`src/rtl/fetch_stage.sv`:
```
// Instruction-fetch stage: owns the PC, resolves J-type jumps locally, accepts
// branch redirects from downstream and presents a registered IF/ID bundle.
module fetch_stage #(
  parameter logic [31:0] RESET_PC    = 32'h0000_0000,
  parameter logic [5:0]  HALT_OPCODE = 6'h3F,
  parameter logic [5:0]  JUMP_OPCODE = 6'h02
) (
  input  logic        clk,
  input  logic        rst_n,
  input  logic        stall,
  input  logic        br_take,
  input  logic [31:0] br_pc4,
  input  logic [15:0] br_imm16,
  output logic [31:0] imem_addr,
  input  logic [31:0] imem_rdata,
  output logic [31:0] ifid_instr,
  output logic [31:0] ifid_pc4,
  output logic        ifid_valid,
  output logic        halted,
  output logic [31:0] fetch_count
);

  typedef enum logic [1:0] {BOOT, RUN, HALT} state_t;

  state_t      state, state_nxt;
  logic [31:0] pc, pc_nxt, pc_plus4;
  logic [31:0] instr_nxt, pc4_nxt, count_nxt;
  logic        valid_nxt;
  logic [5:0]  opcode;

  function automatic logic [31:0] branch_target(input logic [31:0] pc4,
                                                input logic [15:0] imm16);
    logic signed [31:0] offset;
    offset = $signed({{14{imm16[15]}}, imm16, 2'b00});
    return $unsigned($signed(pc4) + offset);
  endfunction

  function automatic logic [31:0] jump_target(input logic [31:0] pc4,
                                              input logic [31:0] instr);
    return {pc4[31:28], instr[25:0], 2'b00};
  endfunction

  assign imem_addr = pc;
  assign pc_plus4  = pc + 32'd4;
  assign opcode    = imem_rdata[31:26];

  always_comb begin
    state_nxt = state;
    pc_nxt    = pc;
    instr_nxt = ifid_instr;
    pc4_nxt   = ifid_pc4;
    valid_nxt = ifid_valid;
    count_nxt = fetch_count;
    case (state)
      BOOT: state_nxt = RUN;
      RUN: begin
        if (br_take) begin
          pc_nxt    = branch_target(br_pc4, br_imm16);
          instr_nxt = '0;
          pc4_nxt   = '0;
          valid_nxt = 1'b0;
        end else if (!stall) begin
          instr_nxt = imem_rdata;
          pc4_nxt   = pc_plus4;
          valid_nxt = 1'b1;
          count_nxt = fetch_count + 32'd1;
          if (opcode == JUMP_OPCODE)
            pc_nxt = jump_target(pc_plus4, imem_rdata);
          else if (opcode == HALT_OPCODE)
            state_nxt = HALT;
          else
            pc_nxt = pc_plus4;
        end
      end
      HALT: begin
        // A taken branch here means the halt was on the wrong path.
        if (br_take) begin
          pc_nxt    = branch_target(br_pc4, br_imm16);
          instr_nxt = '0;
          pc4_nxt   = '0;
          valid_nxt = 1'b0;
          state_nxt = RUN;
        end else if (!stall) begin
          instr_nxt = '0;
          valid_nxt = 1'b0;
        end
      end
      default: state_nxt = BOOT;
    endcase
  end

  // IF/ID boundary
  always_ff @(posedge clk or negedge rst_n) begin
    if (!rst_n) begin
      state       <= BOOT;
      pc          <= RESET_PC;
      ifid_instr  <= '0;
      ifid_pc4    <= '0;
      ifid_valid  <= 1'b0;
      halted      <= 1'b0;
      fetch_count <= '0;
    end else begin
      state       <= state_nxt;
      pc          <= pc_nxt;
      ifid_instr  <= instr_nxt;
      ifid_pc4    <= pc4_nxt;
      ifid_valid  <= valid_nxt;
      halted      <= (state_nxt == HALT);
      fetch_count <= count_nxt;
    end
  end

endmodule

```
`config.mk`:
```
export PLATFORM = asap7
export DESIGN_NAME = fetch_stage
export DESIGN_NICKNAME = d
export VERILOG_FILES = /design/src/rtl/fetch_stage.sv
export SDC_FILE = /design/constraint.sdc
export NUM_CORES = 1
export LEC_CHECK = 0
export BUFFER_PORTS_ARGS = -buffer_cell BUFx2_ASAP7_75t_R
export CORE_MARGIN = 1
export CORE_UTILIZATION = 56
export CORNER = TC
export CTS_CLUSTER_DIAMETER = 50
export DETAILED_ROUTE_END_ITERATION = 16
export PLACE_DENSITY = 0.88
export RECOVER_POWER = 50
export SLEW_MARGIN = 25
export SYNTH_ARGS = -nofsm -noshare
export SYNTH_HDL_FRONTEND = slang
export SYNTH_SLANG_ARGS = --single-unit
```
`constraint.sdc`:
```
# times in ps, capacitances in fF
create_clock -name clk -period 536 [get_ports clk]
set_input_delay 53.6 -clock clk [delete_from_list [all_inputs] [get_ports clk]]
set_output_delay 53.6 -clock clk [all_outputs]
set_load 5 [all_outputs]
```
# Word level (Yosys, flattened, before mapping)
# Cells that the tools add are included.
# totals
regBits,132
input_bits,84
word_cells,53
output_inout_bits,130
# op_classes
bitwise_logic,2
eq_ne,9
addsub,3
n_reduce_logical,6
mux,26
# op_table
op,count
$mux 32,12
$pmux 32 s2,3
$add 32x1->32 const B,1
$add 32x18->32,1
$add 32x3->32 const B,1
$mux 2,5
$reduce_and 3->1,3
$eq 6x2->1 const B,1
$eq 6x6->1 const B,1
$ne 3x3->1 const B,2
$pmux 2 s3,1
$eq 2x2->1 const B,2
$mux 1,4
$ne 4x4->1 const B,1
$reduce_and 4->1,1
$eq 2x1->1 const B,1
$logic_not 2->1,1
$ne 2x2->1 const B,1
$not 1->1,2
$pmux 1 s2,1
$reduce_bool 2->1,1

# Depth between registers and ports, before layout
# Gate-level depths: netlist (run 1).
# logic_depth
depth_word,7
mapped_depth,10
mapped_depth_nobuf,10

# Least setup slack after synthesis (run 1)
# Ideal clock, no wire load.
# synth_path
kind,flip-flop to flip-flop
startpoint,register fetch_count[1]
endpoint,register fetch_count[31]
required_ps,508.0
arrival_ps,433.5
path_buffers,1
slack_ps,74.5
stages_incl_launch_ff,10
path_cell_list,DFFASRHQNx1 > OR2x2 > OR5x1 > OR5x1 > OR5x1 > BUFx3 > OR4x1 > OR3x1 > OR3x1 > XNOR2x1
# synth_via
elab_chain_len,1
# synth_lines
item,line_no,text
start: declaration,20,output logic [31:0] fetch_count
start signal: assignment,109,fetch_count <= count_nxt;
$add 32x1->32,66,count_nxt = fetch_count + 32'd1;
# Every way passes these cells.
# A chain may end at the register's enable or synchronous reset.

# Worst setup path after layout (run 1)
# Same ends and word-level chain as after synthesis.

==> impl_metrics.toml, run 1 <==
[detailed_routing]
drt_iter0_markers = 269
drt.antenna.violating_nets = 0
wire_length_reported_by_the_detailed_router_mm = 2.98
avgViaCountPerCell = 7.24
via_count = 10000
detail_route.first_pass.iterations = 4
routed_wire_length_per_instance_um = 2.15
drc_violations_left = 0

[cells_and_area]
design.final.nets = 1346
area_growth_syn_to_layout_pct = 23.7
antenna_cells = 0
final_core_utilization_pct = 70.1
drive_gt1_share_pct = 41.4

[timing]
max_slew_margin_pct = 29.7
tns_ps = 0
skew_ps = 5.62
max_slew.worst_pin.slew_ps = 225
setup_viol = 0
post-route-period-util_pct = 86.0
final_critical_path_required_period_ps = 461
maxSlewViolCount = 0
fmax_mhz = 2170
finalHoldViolCount = 0
grt_setup_unrepaired = "false"

[critical_path]
critical_path_peak_fanout = 6
worstSetupPathType = "reg2reg"
cp_slowest_stage_delay_ps = 70
timing.critical_path.arrival_ps = 523
critPathCaptureType = "register"
worst-endpoint-required_ps = 598
path_common_cell = "OR5x1"
timing.critical_path.slowest_stage_cell = "DFFASRHQNx1"
crit_path_cell_trace = "OR2x2, OR5x1, OR5x1, OR5x1, OR4x1, OR3x1, OR3x1, XNOR2x1"
setup.worst_path.start_class = "register"

[clocking]
cts_setup_buffers = 0
path_clk_slew_ps = 15
ctsHtreeMaxLevel = 4
clkSinkCount = 131
cts.repair.resized = 0
skew_pair_late_insertion_delay_ps = 84
tritoncts = "done"
clock_path_buffers = 2
cts_root_buf = "BUFx4"
cts-buffers-inserted = 17

[floorplanning]
core_region_area_um2 = 222
dieWidth_um = 17.0
placement_rows = 55
io_pins = 214
initial_utilization_pct = 56.7
dieArea_um2 = 289
fp.dieH_um = 17.0

[grt]
grt_max_degree = 99
grt_overflow = 0
first_global_vias = 9204
grt_pass1_wl_mm = 4.58
gr-usage-all-layers_pct = 12.4

[synthesis]
synthMostInstantiatedCell = "INVx1"
combinational_family_with_the_most_area_after_synthesis = "compound AO/OA/AOI/OAI gates"
synthXorXnorAreaFrac_pct = 12.1
synth_top_area_cell = "DFFASRHQNx1"
yosys.area_share.adder_pct = 0.996
sequential_cell_area_fraction_in_the_yosys_report_pct = 39.5
synth_area_um2 = 126
synth-seq-cells = 131
syn-mean-instance-area_um2 = 0.140
yosys.area.top_type_share_pct = 39.5
leading_cell_types_by_total_area_after_synthesis = "DFFASRHQNx1 39%, XNOR2x2 7.0%, INVx1 5.3%, XOR2x2 5.0%, AO21x1 4.5%"
synth-compound-area-share_pct = 23.6
yosys.cell_types.count = 39
synth_cells = 896
synthSimpleGateAreaFrac_pct = 15.9
synth_ff_type = "DFFASRHQNx1"
most_used_standard_cells_in_the_synthesized_netlist = "152 x INVx1, 131 x DFFASRHQNx1, 65 x AO21x1"
ys_warn_count = 1
share_of_synthesized_registers_carrying_an_async_set_or_reset_pct = 100

[hold_path]
min-delay-path-class = "in2reg"

[run_status]
outcome = "finished, final reports clean"

[pwr]
cellPowerDensity_nw_per_um2 = 6440
leakage_nw = 104
worst_ir_drop_vdd_mv = 2.58
total_power_w = 0.00100

[placement]
port-buffer-count = 213
gpl.final_weighted_congestion = 0.567
dp_hpwl_mm = 2.23

[job]
drv_cap = 0
-- final cells by class --
type / count / area [µm²]
fillers: 1031 / 66.5
multi-input cells: 568 / 66.3
flip-flops and latches: 131 / 49.7
repair buffers: 259 / 19.1
inverters: 153 / 6.71
tie cells: 131 / 5.73
clock buffers: 22 / 4.07
well taps: 110 / 3.21
clock inverters: 10 / 0.904
-- logic make-up (layout without fill, tap and decap cells) --
kind of cell | count (synthesis) | after routing
compound gates | 247 | 247
simple gates | 217 | 217
buf+inv | 196 | 444
flops | 131 | 131
xor+xnor | 95 | 95
fa+ha+maj | 9 | 9
other cells | 1 | 131
-- worst paths after layout --
path / to / slack [ps] / startpoint / depth (start not counted)
worst max register to register: fetch_count[31] / 75 / fetch_count[1] / 8
min in group asynchronous: fetch_count[6] / 24 / rst_n / 3
max in group asynchronous: ifid_instr[19] / 433 / rst_n / 3
worst max-delay path: fetch_count[31] / 75 / fetch_count[1] / 8
worst min-delay path: imem_addr[1] / 6 / br_pc4[1] / 3
worst min register to register: ifid_pc4[1] / 52 / imem_addr[1] / 1
-- sequential cells by signal (all words and copies together), names as in the netlist --
register,count
state,1
ifid_instr,32
imem_addr,32
ifid_valid,1
halted,1
ifid_pc4,32
fetch_count,32
-- power breakdown --
| part | switching [W] | internal [W] | leakage [nW] | total (W) |
|---|---|---|---|---|
| Clock | 0.000125 | 0.000163 | 7.03 | 0.000288 |
| Sequential | 0.0000393 | 0.000280 | 21.9 | 0.000320 |
| Combinational | 0.000224 | 0.000171 | 75.5 | 0.000394 |
| Total | 0.000388 | 0.000614 | 104 | 0.00100 |
-- worst max-delay path: cells and delay by family, from the launching register on --
kind             cells  cell delay (ps)
flip-flops           1               70
XOR/XNOR             1               14
AND/OR/NAND/NOR      7              354
-- layer usage --
metal / global-route usage (%) / vias up / wire, µm
M5: 3.30 / 0 / 108
M1: - / 3685 / -
M3: 25.1 / 862 / 1480
M6: 0 / 0 / 0
M4: 4.50 / 121 / 447
M7: 0 / - / 0
M2: 27.9 / 5348 / 943
-- cells in the final DEF, fill, tap and decap left out, drive strengths merged, types with 17 or more instances in the layout --
cell,count
XOR2,39
OA21,22
BUF,281
TIEHI,131
OAI22,31
XNOR2,56
OA211,33
DFFASRHQN,131
OR2,17
AO32,38
NOR2,22
OR4,17
AND2,47
NAND2,38
INV,163
OR3,35
AO21,65
AND3,18
-- stage by stage --
step | setup slack [ps] | hold slack, ps | cell area (µm²) | cells
global placement | 85.8 | 56.5 | 148 | 1315
global route | 67.8 | 0.775 | 156 | 1384
detailed placement | 76.6 | 56.6 | 148 | 1315
finish | 74.8 | 6.21 | 156 | 1384
floorplan | 74.5 | 32.4 | 132 | 1026
CTS | 76.9 | 1.82 | 155 | 1379
-- repair_timing --
action | 4_1_cts | 5_1_grt
setup endpoints to repair | 0 | 0
hold buffers | 32 | 3
hold endpoints to repair | 32 | 25
No activity file was read; power rests on OpenSTA's default activity.
==> inputs of run 2 (changes only) <==
--- a/config.mk
+++ b/config.mk
@@ -5,13 +5,14 @@
 export SDC_FILE = /design/constraint.sdc
 export NUM_CORES = 1
 export LEC_CHECK = 0
-export BUFFER_PORTS_ARGS = -buffer_cell BUFx2_ASAP7_75t_R
+export CORE_ASPECT_RATIO = 0.7
 export CORE_MARGIN = 1
-export CORE_UTILIZATION = 56
+export CORE_UTILIZATION = 58
 export CORNER = TC
 export CTS_CLUSTER_DIAMETER = 50
 export DETAILED_ROUTE_END_ITERATION = 16
-export PLACE_DENSITY = 0.88
+export DONT_BUFFER_PORTS = 1
+export PLACE_DENSITY = 0.84
 export RECOVER_POWER = 50
 export SLEW_MARGIN = 25
 export SYNTH_ARGS = -nofsm -noshare
==> constraint.sdc (replaced) <==
# times in ps, capacitances in fF
create_clock -name clk -period 410 [get_ports clk]
set_input_delay 41 -clock clk [delete_from_list [all_inputs] [get_ports clk]]
set_output_delay 41 -clock clk [all_outputs]
set_load 5 [all_outputs]
==> run 2 against run 1 <==
  * Die area is 2.7% lower
  * Design area down 4.7%
  * The flow now finishes with violations (slew limit)
  * Sequential share of layout area up 1.6 points
==> impl_metrics.toml, run 2 (synthesis gave the netlist of run 1 again) <==
[critical_path]
timing.critical_path.arrival_ps = 468
critical_path_peak_fanout = 3
setup.worst_path.start_class = "register"
worstReg2RegStart = "fetch_count[1]"
worst-endpoint-required_ps = 475
reg2reg_setup_slack_ps = 7
critPathCaptureType = "register"
reg2reg_to = "fetch_count[30]"
worstSetupPathType = "reg2reg"
r2r_cells = 9

[detailed_routing]
drc_violations_left = 0
m3RoutedLength_mm = 1.51
routed_wire_length_per_instance_um = 2.55
wl_m4_um = 549
wire_length_reported_by_the_detailed_router_mm = 3.19
drt_iter0_markers = 296
drt.antenna.violating_nets = 0
wirelength_m2_um = 973
via_count = 9904
detail_route.first_pass.iterations = 4
avgViaCountPerCell = 7.92

[timing]
grt_setup_unrepaired = "true"
max_slew.worst_pin.slew_ps = 340
fmax_mhz = 2480
skew_ps = 5.89
post-route-period-util_pct = 98.4
max_slew_margin_pct = -6.33
finalHoldViolCount = 0
setup_viol = 0
maxSlewViolCount = 77
final_critical_path_required_period_ps = 403
worst_slack_ps = 6.57

[cells_and_area]
regArea_um2 = 49.7
design.final.nets = 1233
antenna_cells = 0
final_area_um2 = 148
multi_input_comb_area_um2 = 66.3
drive_gt1_share_pct = 35.7
fillCellCount = 985
most-common-layout-cells = "152 x INVx1, 131 x DFFASRHQNx1, 131 x TIEHIx1, 115 x BUFx2, 64 x AO21x1"
area_growth_syn_to_layout_pct = 17.9
layout_commonest_cell = "INVx1"

[hold_path]
min_delay_worst_endpoint = "imem_addr[30]"
min-delay-path-class = "in2reg"
hold-path-cell-count = 4
hold_path_startpoint = "br_imm16[15]"

[grt]
grt_overflow = 0
gr-usage-all-layers_pct = 13.4
grt_pass1_wl_mm = 4.82
grt_max_degree = 120
first_global_vias = 8931

[floorplanning]
core_region_area_um2 = 213
fp.dieH_um = 14.3
dieWidth_um = 19.6
placement_rows = 45
dieArea_um2 = 281
io_pins = 214
initial_utilization_pct = 59.0

[clocking]
ctsHtreeMaxLevel = 4
skew_pair_late_insertion_delay_ps = 84
tritoncts = "done"
path_clk_slew_ps = 17
cts_root_buf = "BUFx4"
clock_path_buffers = 2
cts-buffers-inserted = 17
clkSinkCount = 131

[placement]
gpl.final_weighted_congestion = 0.585
post_dp_cell_area_um2 = 134
port-buffer-count = 0
post_placement_setup_slack_ps = 5.64
dp_hpwl_mm = 2.22

[job]
drv_cap = 0

[pwr]
cellPowerDensity_nw_per_um2 = 8650
leakage_nw = 98.2
worst_ir_drop_vdd_mv = 3.75

[run_status]
violations = "slew limit"
outcome = "complete, but fails checks"
==> run 2: cell types whose count changed in the layout (fill, tap and decap cells not counted), moves of 2 or more <==
cell          before  now
BUFx2            252  115
INVx3              4    0
BUFx3              7   27
BUFx8              2    0
CKINVDCx5p33       0    3
BUFx6f             1    4
==> run 2: power by group <==
part | internal [W] | switching, W
sequential | 0.000366 | 0.0000477
clock | 0.000211 | 0.000185
combinational | 0.000193 | 0.000281
total | 0.000770 | 0.000513
==> run 2: final cells by class <==
type | count | share of cell area (%)
tie | 131 | 3.86
sequential | 131 | 33.5
multi-input combinational | 568 | 44.7
clock buffer | 19 | 2.55
clock inverter | 13 | 1.50
tap | 90 | 1.77
timing repair buffer | 146 | 7.64
inverter | 153 | 4.52
==> run 2: timing repair <==
item	4_1_cts	5_1_grt
hold buffers	109	3
endpoints found under the setup margin	0	6
endpoints found under the hold margin	172	44
setup buffers	0	2
==> run 2: layer usage <==
| layer | vias to the layer above | part of all wire [%] | track usage (%) |
|---|---|---|---|
| M1 | 3459 | - | - |
| M2 | 5298 | 31 | 29.5 |
| M3 | 973 | 47 | 26.8 |
| M4 | 172 | 17 | 6.38 |
| M5 | 2 | 4.7 | 3.30 |
| M6 | 0 | 0 | 0 |
| M7 | - | 0 | 0 |
==> run 2: how the worst max path moves through the flow <==
stage	start	to	slack, ps	cells past startpoint
3_5_place_dp	fetch_count[1]	fetch_count[31]	6	8
6_report	fetch_count[1]	fetch_count[30]	7	9
3_3_place_gp	fetch_count[0]	fetch_count[31]	11	8
5_1_grt	fetch_count[1]	fetch_count[30]	-2	9
4_1_cts	fetch_count[1]	fetch_count[30]	3	9
2_1_floorplan	fetch_count[1]	fetch_count[31]	-46	9
==> run 2: metrics by stage <==
step	setup TNS (ps)	util [%]	power, W	hold WS [ps]	cells
after floorplan	-118	-	0.000801	19.8	1026
after global placement	0	62.8	0.000852	22.5	1104
after detailed placement	0	62.8	0.000857	24.5	1104
after CTS	0	69.4	0.00127	0.119	1245
after global routing	-1.86	69.6	0.00131	1.37	1251
final	0	69.6	0.00128	2.68	1251
==> run 2: worst max-delay path, cell delays in order, from the launching register on <==
cell         delay [ps]
DFFASRHQNx1          63
OR2x2                27
OR5x1                49
OR5x1                57
OR5x1                56
OR4x1                43
OR3x1                32
BUFx3                22
OAI21x1              11
AND2x2               22
==> inputs of run 3 (changes only) <==
--- a/config.mk
+++ b/config.mk
@@ -5,6 +5,7 @@
 export SDC_FILE = /design/constraint.sdc
 export NUM_CORES = 1
 export LEC_CHECK = 0
+export ABC_AREA = 1
 export CORE_ASPECT_RATIO = 0.7
 export CORE_MARGIN = 1
 export CORE_UTILIZATION = 58
==> run 3 against run 2 <==
  * Fmax increased by 6.1%
  * The flow still finishes with violations (slew limit)
  * Largest power group unchanged
  * Clock-buffer cell count decreased by 2
  * Sequential share of layout area decreased by 3.9 points
  * Non-clock buffer count unchanged
  * Sequential cell count unchanged
  * Utilization decreased by 2.6 points
  * First-iteration DRC count decreased by 1.7%
  * Clock skew decreased by 0.48 ps
  * Hold slack got worse by 0.57 ps
==> impl_metrics.toml, run 3 <==
[timing]
whs_ps = 2.11
setup_viol = 0
post-route-period-util_pct = 92.7
worst_slack_ps = 29.9
max_slew_margin_pct = -9.38
skew_ps = 5.41
fmax_mhz = 2630
final_critical_path_required_period_ps = 380
finalHoldViolCount = 0
max_slew.worst_pin.slew_ps = 350
maxSlewViolCount = 74
grt_setup_unrepaired = "false"
tns_ps = 0

[placement]
port-buffer-count = 0
post_placement_setup_slack_ps = 53.1
dp_hpwl_mm = 2.80
gpl.final_weighted_congestion = 0.642

[clocking]
cts-buffers-inserted = 17
clkSinkCount = 131
tritoncts = "done"
clock_path_buffers = 2
path_clk_slew_ps = 16
ctsHtreeMaxLevel = 4
skew_pair_late_insertion_delay_ps = 86
cts_root_buf = "BUFx4"
cts_setup_buffers = 0

[detailed_routing]
avgViaCountPerCell = 7.70
detail_route.first_pass.iterations = 4
wire_length_reported_by_the_detailed_router_mm = 3.71
drt.antenna.violating_nets = 0
via_count = 11600
drc_violations_left = 0
drt_iter0_markers = 291
routed_wire_length_per_instance_um = 2.47

[cells_and_area]
antenna_cells = 0
final_core_utilization_pct = 66.9
multi_input_comb_area_um2 = 84.4
design.final.nets = 1476
most-common-layout-cells = "188 x INVx1, 133 x BUFx2, 131 x DFFASRHQNx1, 131 x TIEHIx1, 98 x NAND2x1"
layout_commonest_cell = "INVx1"
regArea_um2 = 49.7
area_growth_syn_to_layout_pct = 14.2
fillCellCount = 1267
drive_gt1_share_pct = 26.9

[floorplanning]
core_region_area_um2 = 251
dieArea_um2 = 322
fp.dieH_um = 15.3
io_pins = 214
dieWidth_um = 21.0
placement_rows = 49
initial_utilization_pct = 58.6

[pwr]
netSwitchingFraction_pct = 43.7
share_comb_of_total_power_pct = 39.0
power.sequential.fraction_pct = 30.8
clock_power_share_pct = 30.2
cellPowerDensity_nw_per_um2 = 7500
internal-power_w = 0.000709
leakage_nw = 113
worst_ir_drop_vdd_mv = 3.27
net_switching_power_of_the_design_w = 0.000550

[synthesis]
yosys.area.top_type_share_pct = 33.8
synth-compound-area-share_pct = 25.2
synthMostInstantiatedCell = "INVx1"
synthSimpleGateAreaFrac_pct = 24.0
synth_cells = 1137
most_used_standard_cells_in_the_synthesized_netlist = "188 x INVx1, 131 x DFFASRHQNx1, 98 x NAND2x1"
synth_area_um2 = 147
synthXorXnorAreaFrac_pct = 7.99
yosys.cell_types.count = 46
combinational_family_with_the_most_area_after_synthesis = "compound AO/OA/AOI/OAI gates"
syn-mean-instance-area_um2 = 0.129
share_of_synthesized_registers_carrying_an_async_set_or_reset_pct = 100
yosys.area_share.adder_pct = 0.228
synth_ff_type = "DFFASRHQNx1"
sequential_cell_area_fraction_in_the_yosys_report_pct = 33.8
synth-seq-cells = 131
ys_warn_count = 1
leading_cell_types_by_total_area_after_synthesis = "DFFASRHQNx1 34%, OAI21x1 7.4%, XOR2x2 6.5%, NAND2x1 5.8%, NOR2x1 5.7%"
synth_top_area_cell = "DFFASRHQNx1"

[grt]
grt_overflow = 0
first_global_vias = 10300
grt_pass1_wl_mm = 5.56
gr-usage-all-layers_pct = 13.9
grt_max_degree = 115

[critical_path]
cp_slowest_stage_delay_ps = 69
timing.critical_path.arrival_ps = 447
critical_path_peak_fanout = 15
worstSetupPathType = "reg2reg"
crit_path_cell_trace = "INVx3, NOR2x2, OA22x2, INVx2, NOR2x1, INVx2, AO21x1, INVx1, AND3x1, BUFx2, AO21x1, BUFx2"
critPathCaptureType = "register"
setup.worst_path.start_class = "register"
worst-endpoint-required_ps = 477
timing.critical_path.slowest_stage_cell = "DFFASRHQNx1"

[job]
drv_cap = 0

[hold_path]
min-delay-path-class = "in2reg"

[run_status]
violations = "slew limit"
outcome = "complete, but fails checks"
run 3: changes by cell type after synthesis, sizes merged, moves of 12 or more:
cell,previous run,this run
XOR2,39,61
AOI21,2,66
OR4,17,5
XNOR2,56,12
AO32,38,56
OAI22,31,6
NAND2,38,109
OAI21,15,93
NOR2,22,106
INV,153,200
OR3,35,2
OA211,33,0
run 3: path summary, 6_finish.rpt:
kind                                    from              end  slack [ps]  cells past startpoint
max in group asynchronous              rst_n    imem_addr[24]         143                      5
worst min-delay path              br_pc4[25]    imem_addr[25]           2                      4
min in group asynchronous              rst_n  fetch_count[29]          35                      4
worst max-delay path                  halted     imem_addr[0]          30                     12
worst min register to register  ifid_pc4[26]     ifid_pc4[26]          58                      1
worst max register to register        halted     imem_addr[0]          30                     12
run 3: metal layers:
metal / global-route usage, % / routed length, µm / up-vias / part of all wire [%]
M7: 0 / 0 / - / 0
M6: 0 / 2 / 0 / 0.054
M1: - / - / 4122 / -
M2: 31.4 / 1160 / 6089 / 31
M4: 7.56 / 712 / 174 / 19
M5: 3.12 / 149 / 4 / 4.0
M3: 26.4 / 1680 / 1178 / 45
run 3: cell type report:
| type | instances | share of cell area, % |
|---|---|---|
| repair buffers | 146 | 6.59 |
| inverters | 200 | 5.33 |
| tie cells | 131 | 3.41 |
| clock inverters | 15 | 1.06 |
| clock buffers | 17 | 2.01 |
| multi-input cells | 764 | 50.3 |
| well taps | 98 | 1.70 |
| flip-flops and latches | 131 | 29.6 |
run 3: timing repair:
item | 4_1_cts | 5_1_grt
endpoints found under the hold margin | 193 | 44
hold buffers | 126 | 5
setup endpoints to repair | 0 | 2
run 3: critical path: cells and delay by family, from the launching register on:
family	cells	cell delay (ps)
AO/OA/AOI/OAI	3	79
flip-flops	1	69
AND/OR/NAND/NOR	3	81
buffers and inverters	6	125
run 3: cell families after synthesis:
| family | Yosys count |
|---|---|
| buf+inv | 241 |
| other cells | 1 |
| simple gates | 355 |
| fa+ha+maj | 2 |
| compound gates | 334 |
| flops | 131 |
| xor+xnor | 73 |
run 3: stage by stage:
step	instances	total power [W]	area, µm²
2_1_floorplan	1267	0.000802	153
3_3_place_gp	1338	0.000843	153
3_5_place_dp	1338	0.000848	153
4_1_cts	1496	0.00125	168
5_1_grt	1502	0.00129	168
6_report	1502	0.00126	168
run 3: power groups by stage:
stage / logic [W] / registers (W) / clock network, W
after global routing: 0.000509 / 0.000390 / 0.000393
after detailed placement: 0.000454 / 0.000393 / 0
after floorplan: 0.000416 / 0.000387 / 0
final: 0.000491 / 0.000388 / 0.000381
after CTS: 0.000487 / 0.000388 / 0.000380
after global placement: 0.000450 / 0.000393 / 0
